<file path="src/rtl/dmem_mmio.sv">
// dmem_mmio: word RAM plus TX FIFO, status and cycle-counter I/O window for the MIPS data port
module dmem_mmio #(
  parameter int DEPTH_WORDS = 64,
  parameter int FIFO_DEPTH = 8
) (
  input  logic        clk_i,
  input  logic        reset_i,
  input  logic        we_i,
  input  logic [31:0] addr_i32,
  input  logic [31:0] wdata_i32,
  output logic [31:0] rdata_o32,
  output logic [31:0] tx_data_o32,
  output logic        tx_valid_o,
  input  logic        tx_ready_i
);
  localparam int AW = $clog2(DEPTH_WORDS);
  localparam int PW = $clog2(FIFO_DEPTH);
  logic [31:0] ram [DEPTH_WORDS];
  logic [31:0] fifo [FIFO_DEPTH];
  logic [PW-1:0] rd_ptr, wr_ptr;
  logic [PW:0] count;
  logic [31:0] cycle, status;
  logic [AW-1:0] idx;
  logic io_sel, wr_tx, wr_st, wr_cy, full, empty, push, pop, ovf;
  assign idx = addr_i32[AW+1:2];
  assign io_sel = addr_i32[31:16] == 16'hFFFF;
  assign wr_tx = we_i && io_sel && addr_i32[15:0] == 16'h0000;
  assign wr_st = we_i && io_sel && addr_i32[15:0] == 16'h0004;
  assign wr_cy = we_i && io_sel && addr_i32[15:0] == 16'h0008;
  assign full = count == (PW+1)'(FIFO_DEPTH);
  assign empty = count == '0;
  assign tx_valid_o = !empty;
  assign tx_data_o32 = fifo[rd_ptr];
  assign pop = tx_valid_o && tx_ready_i;
  // a full FIFO still accepts a push when the head leaves on the same edge
  assign push = wr_tx && (!full || pop);
  assign status = {20'b0, 4'(count), 5'b0, ovf, empty, full};
  always_comb
    rdata_o32 = !io_sel ? ram[idx] :
                addr_i32[15:0] == 16'h0004 ? status :
                addr_i32[15:0] == 16'h0008 ? cycle : 32'h0;
  always_ff @(posedge clk_i) begin
    if (we_i && !io_sel) ram[idx] <= wdata_i32;
    if (push) fifo[wr_ptr] <= wdata_i32;
  end
  always_ff @(posedge clk_i or posedge reset_i)
    if (reset_i) begin
      rd_ptr <= '0;
      wr_ptr <= '0;
      count <= '0;
      ovf <= 1'b0;
      cycle <= '0;
    end else begin
      if (push) wr_ptr <= wr_ptr + 1'b1;
      if (pop) rd_ptr <= rd_ptr + 1'b1;
      count <= (push && !pop) ? count + 1'b1 : (pop && !push) ? count - 1'b1 : count;
      ovf <= (wr_tx && !push) ? 1'b1 : (wr_st && wdata_i32[2]) ? 1'b0 : ovf;
      cycle <= wr_cy ? wdata_i32 : cycle + 32'd1;
    end
endmodule
</file>
<file path="config.mk">
export PLATFORM = asap7
export DESIGN_NAME = dmem_mmio
export DESIGN_NICKNAME = d
export VERILOG_FILES = /design/src/rtl/dmem_mmio.sv
export SDC_FILE = /design/constraint.sdc
export NUM_CORES = 2
export LEC_CHECK = 0
export BUFFER_PORTS_ARGS = -buffer_cell BUFx2_ASAP7_75t_R
export CORE_MARGIN = 1
export CORE_UTILIZATION = 63
export CORNER = BC
export CTS_CLUSTER_SIZE = 10
export DETAILED_ROUTE_END_ITERATION = 16
export PLACE_DENSITY = 0.83
export SYNTH_ARGS = -nofsm -noshare
export SYNTH_HDL_FRONTEND = slang
export SYNTH_SLANG_ARGS = --single-unit
</file>
<file path="constraint.sdc">
# times in ps, capacitances in fF
create_clock -name clk_i -period 400 [get_ports clk_i]
set_input_delay 60 -clock clk_i [delete_from_list [all_inputs] [get_ports clk_i]]
set_output_delay 60 -clock clk_i [all_outputs]
set_load 2 [all_outputs]
</file>
==> results by stage <==
Status:
- The flow ran to the end, but the final reports show violations.
- The checks that failed: setup timing.

CTS:
- Clock tree synthesis found a total of 2347 sinks.
- TritonCTS built the clock tree.
- The cell at the root of the clock tree is BUFx16f_ASAP7_75t_R.
- The number of H-tree levels is 5.
- For the worst-skew pair, the clock arrives at the later sink with an insertion delay of 108 ps.
- The total CTS buffers is 284.
- No sink is reached through more buffers than the 4 on the longest clock path.
- After clock tree synthesis, the clock-pin slew on the worst setup and hold paths is 9 ps.

Placed design:
- At the placement stage, the worst setup path has a slack of -8.72 ps.
- The estimated wirelength of the detail-placed design is 26.3 mm.
- Input and output buffers added on the ports amount to 132.
- The routability congestion estimate from global placement is 0.629.

STA:
- Setup repair after global routing could not meet its margin everywhere.
- Across all hold checks on the routed design, the worst slack comes to 16.8 ps.
- Setup violations remaining at the end of the flow were counted as 16.
- On the final layout, the worst clock skew is 10.2 ps.
- The slack of the critical path is -36.6 ps.
- Timing would allow up to 2.29 GHz.
- The final number of hold-violating endpoints is 0.
- In the finished design, the share of the clock period the worst path needs comes to 1.09.
- The max-slew headroom at the worst pin is 0.118.
- The post-route minimum period is 437 ps.
- The total count of max-transition violations in the final report was 0.
- For the pin with the worst max-slew slack, the measured transition is 282 ps.

Finish:
- The number of diodes is 0.
- For this run, the post-layout net count is 11.7k.
- Compared with the post-synthesis result, the final layout area differs by 8.83%.
- Fill cells in the final layout number 10.3k.
- Of the cells placed in the final design, the portion with a size suffix greater than 1 is 0.248.

Die:
- 133 I/O pins were placed.
- The effective utilization at floorplan is 0.634.
- The overall die height is 51.4 µm.
- The area of the core region is 2430 µm².
- The standard-cell row count is 182.
- The chip width is 51.4 µm.
- The die covers 2640 µm².

Critical path:
- The critical path in this run is classified as reg2out.
- The startpoint type of the worst setup path is a flip-flop.
- Of all nets on the critical path, the largest fanout is 92.
- The worst setup path is captured at a primary output.
- STA puts the critical path data required time at 340 ps.
- The number of cells on the worst reg-to-reg path is 7.
- The arrival time at the worst endpoint is 377 ps.

Logic synthesis:
- The number of distinct library cell variants in the gate-level netlist after synthesis is 46.
- In the synthesized netlist the async set-or-reset flop fraction comes to 0.0183.
- For this run, the register share of the synthesized area comes to 0.447.
- Dividing the synthesized area by the synthesized cell count gives 0.131 µm².
- The count of state elements after synthesis is 2347.
- The top flip-flop cell by instance count after synthesis is DFFHQNx1_ASAP7_75t_R.
- The total of warnings raised by yosys is 1.
- The cell count after synthesis came out at 11.7k.
- The cell area that synthesis handed to floorplanning was 1540 µm².

Routing:
- After detailed routing, the M3 layer carries 19.8 mm of wire.
- Using the TritonRoute via totals, the vias-per-cell ratio works out to 9.16.
- The via count is 111k.
- The number of iterations in the first detailed-routing pass is 6.
- The routed wire length is 41.4 mm.
- The first routing iteration left 3169 violations.
- Summed over all nets, wire length on M4 after detailed routing comes to 7.71 mm.
- The antenna violation net count after detailed routing is 0.
- The M2 wire length is 12.2 mm.
- After detailed routing, the average wire length per cell comes to 3.43 µm.
- In the routed design, unresolved DRC markers number 0.

Global routing:
- The global-route usage over all layers is 0.180.
- The via count of the first global-routing pass was 98.3k.
- The global-route wire length before repair is 59.3 mm.
- The maximum number of pins on one net before global-route repair is 130.
- After global routing the overflow that remains totals 0.

Job:
- The number of violations of the max-capacitance limit is 0.

Worst hold path:
- The kind of path behind the tightest hold check is in2reg.
- The worst hold path depth is 3.

Power:
- The total power per unit cell area is 19200 nW/µm².
- The cell leakage power is 1070 nW.
- The highest ir drop seen on vdd is 0.00902 V.
- After layout, the design draws a total of 32.1 mW.
## worst max-delay path, stage by stage, from the launching register on
cell	delay (ps)
DFFASRHQNx1_ASAP7_75t_R	48
BUFx8_ASAP7_75t_R	33
OA211x2_ASAP7_75t_R	62
OR3x1_ASAP7_75t_R	22
OA21x2_ASAP7_75t_R	14
BUFx2_ASAP7_75t_R	15
## final timing paths
path | slack, ps | to | startpoint
setup / recovery | -37 | tx_data_o32[29] | rd_ptr[0]$_DFFE_PP0P_
hold / removal | 17 | fifo[2][24]$_DFFE_PP_ | wdata_i32[24]
setup reg to reg | 87 | cycle[23]$_DFF_PP0_ | cycle[0]$_DFF_PP0_
hold reg to reg | 45 | fifo[6][23]$_DFFE_PP_ | fifo[6][23]$_DFFE_PP_
max in group asynchronous | 337 | count[3]$_DFFE_PP0P_ | reset_i
min in group asynchronous | 19 | cycle[17]$_DFF_PP0_ | reset_i
## kinds of logic (layout without fill, tap and decap cells)
logic type                 Yosys count  after routing  share of synthesized area
AOI/OAI and AO/OA                 4119           4119                      0.274
and+or+nand+nor                   3616           3616                      0.207
DFF                               2347           2347                      0.447
buffers and inverters             1609           1476                     0.0698
xor gates and xnor gates            20             20                    0.00208
adders and majority gates            1              1                   0.000133
other                                1             43                  0.0000284
## Yosys cell counts, drive strengths merged, types with 18 or more instances
library cell / n / share of area
DFFASRHQN: 43 / 0.011
OAI21: 137 / 0.010
OA211: 429 / 0.033
OR2: 246 / 0.014
NAND2: 453 / 0.026
NOR2: 2183 / 0.12
OR3: 183 / 0.010
AO221: 158 / 0.015
INV: 390 / 0.011
OAI22: 88 / 0.0083
AO22: 18 / 0.0015
OA21: 333 / 0.022
DFFHQN: 2304 / 0.44
AO21: 2589 / 0.15
OA222: 126 / 0.014
AO32: 36 / 0.0027
BUF: 1219 / 0.059
AND4: 35 / 0.0023
OR4: 22 / 0.0015
AND2: 430 / 0.024
AND3: 45 / 0.0026
AOI21: 26 / 0.0020
OA22: 126 / 0.012
## through the flow
step | cell area [µm²] | util | std cells | TNS, ps
4_1_cts | 1670 | 0.689 | 12100 | -52.3
2_1_floorplan | 1540 | - | 11800 | 0
3_5_place_dp | 1540 | 0.635 | 11700 | -15.1
6_report | 1670 | 0.691 | 12100 | -304
5_1_grt | 1670 | 0.691 | 12100 | -226
3_3_place_gp | 1540 | 0.635 | 11700 | -15.2
## state kept, by name, indices dropped and copies added (netlist names)
| name | count |
|---|---|
| ram | 2048 |
| rd_ptr | 3 |
| ovf | 1 |
| wr_ptr | 3 |
| cycle | 32 |
| fifo | 256 |
| count | 4 |
## layout by cell type, fill, tap and decap left out, drive strengths merged, types with 45 or more instances in the layout
cell / Yosys / layout
AND2: 430 / 430
AND3: 45 / 45
AO21: 2589 / 2589
AO221: 158 / 158
BUF: 1219 / 1079
DFFHQN: 2304 / 2304
INV: 390 / 395
NAND2: 453 / 453
NOR2: 2183 / 2183
OA21: 333 / 333
OA211: 429 / 429
OA22: 126 / 126
OA222: 126 / 126
OAI21: 137 / 137
OAI22: 88 / 88
OR2: 246 / 246
OR3: 183 / 183
## layer usage
layer,GRT usage,share of wire
M6,0.00185,0.0026
M4,0.0732,0.19
M5,0.0446,0.038
M3,0.368,0.48
M7,0.00183,0.0012
M2,0.394,0.29
## layout make-up
type,instances,area [µm²],area share
Tie cell,43,1.88,0.00112
Clock buffer,303,124,0.0743
Inverter,390,17.2,0.0103
Clock inverter,7,1.49,0.000888
Multi-Input combinational cell,7756,745,0.445
Sequential cell,2347,688,0.411
Tap cell,456,13.3,0.00794
Timing Repair Buffer,776,82.9,0.0495
## report_power, final
part	internal, mW	leakage, nW	switching (mW)
sequential	11.5	325	1.23
clock	9.40	130	3.79
combinational	3.54	615	2.66
## what timing repair did
action,in CTS,in global routing
resized for setup,34,32
endpoints found under the setup margin,52,42
hold buffers,36,0
pin swaps,21,18
gates cloned,0,4
hold endpoints to repair,212,0
setup buffers,20,6
(Power assumes the default switching activity.)
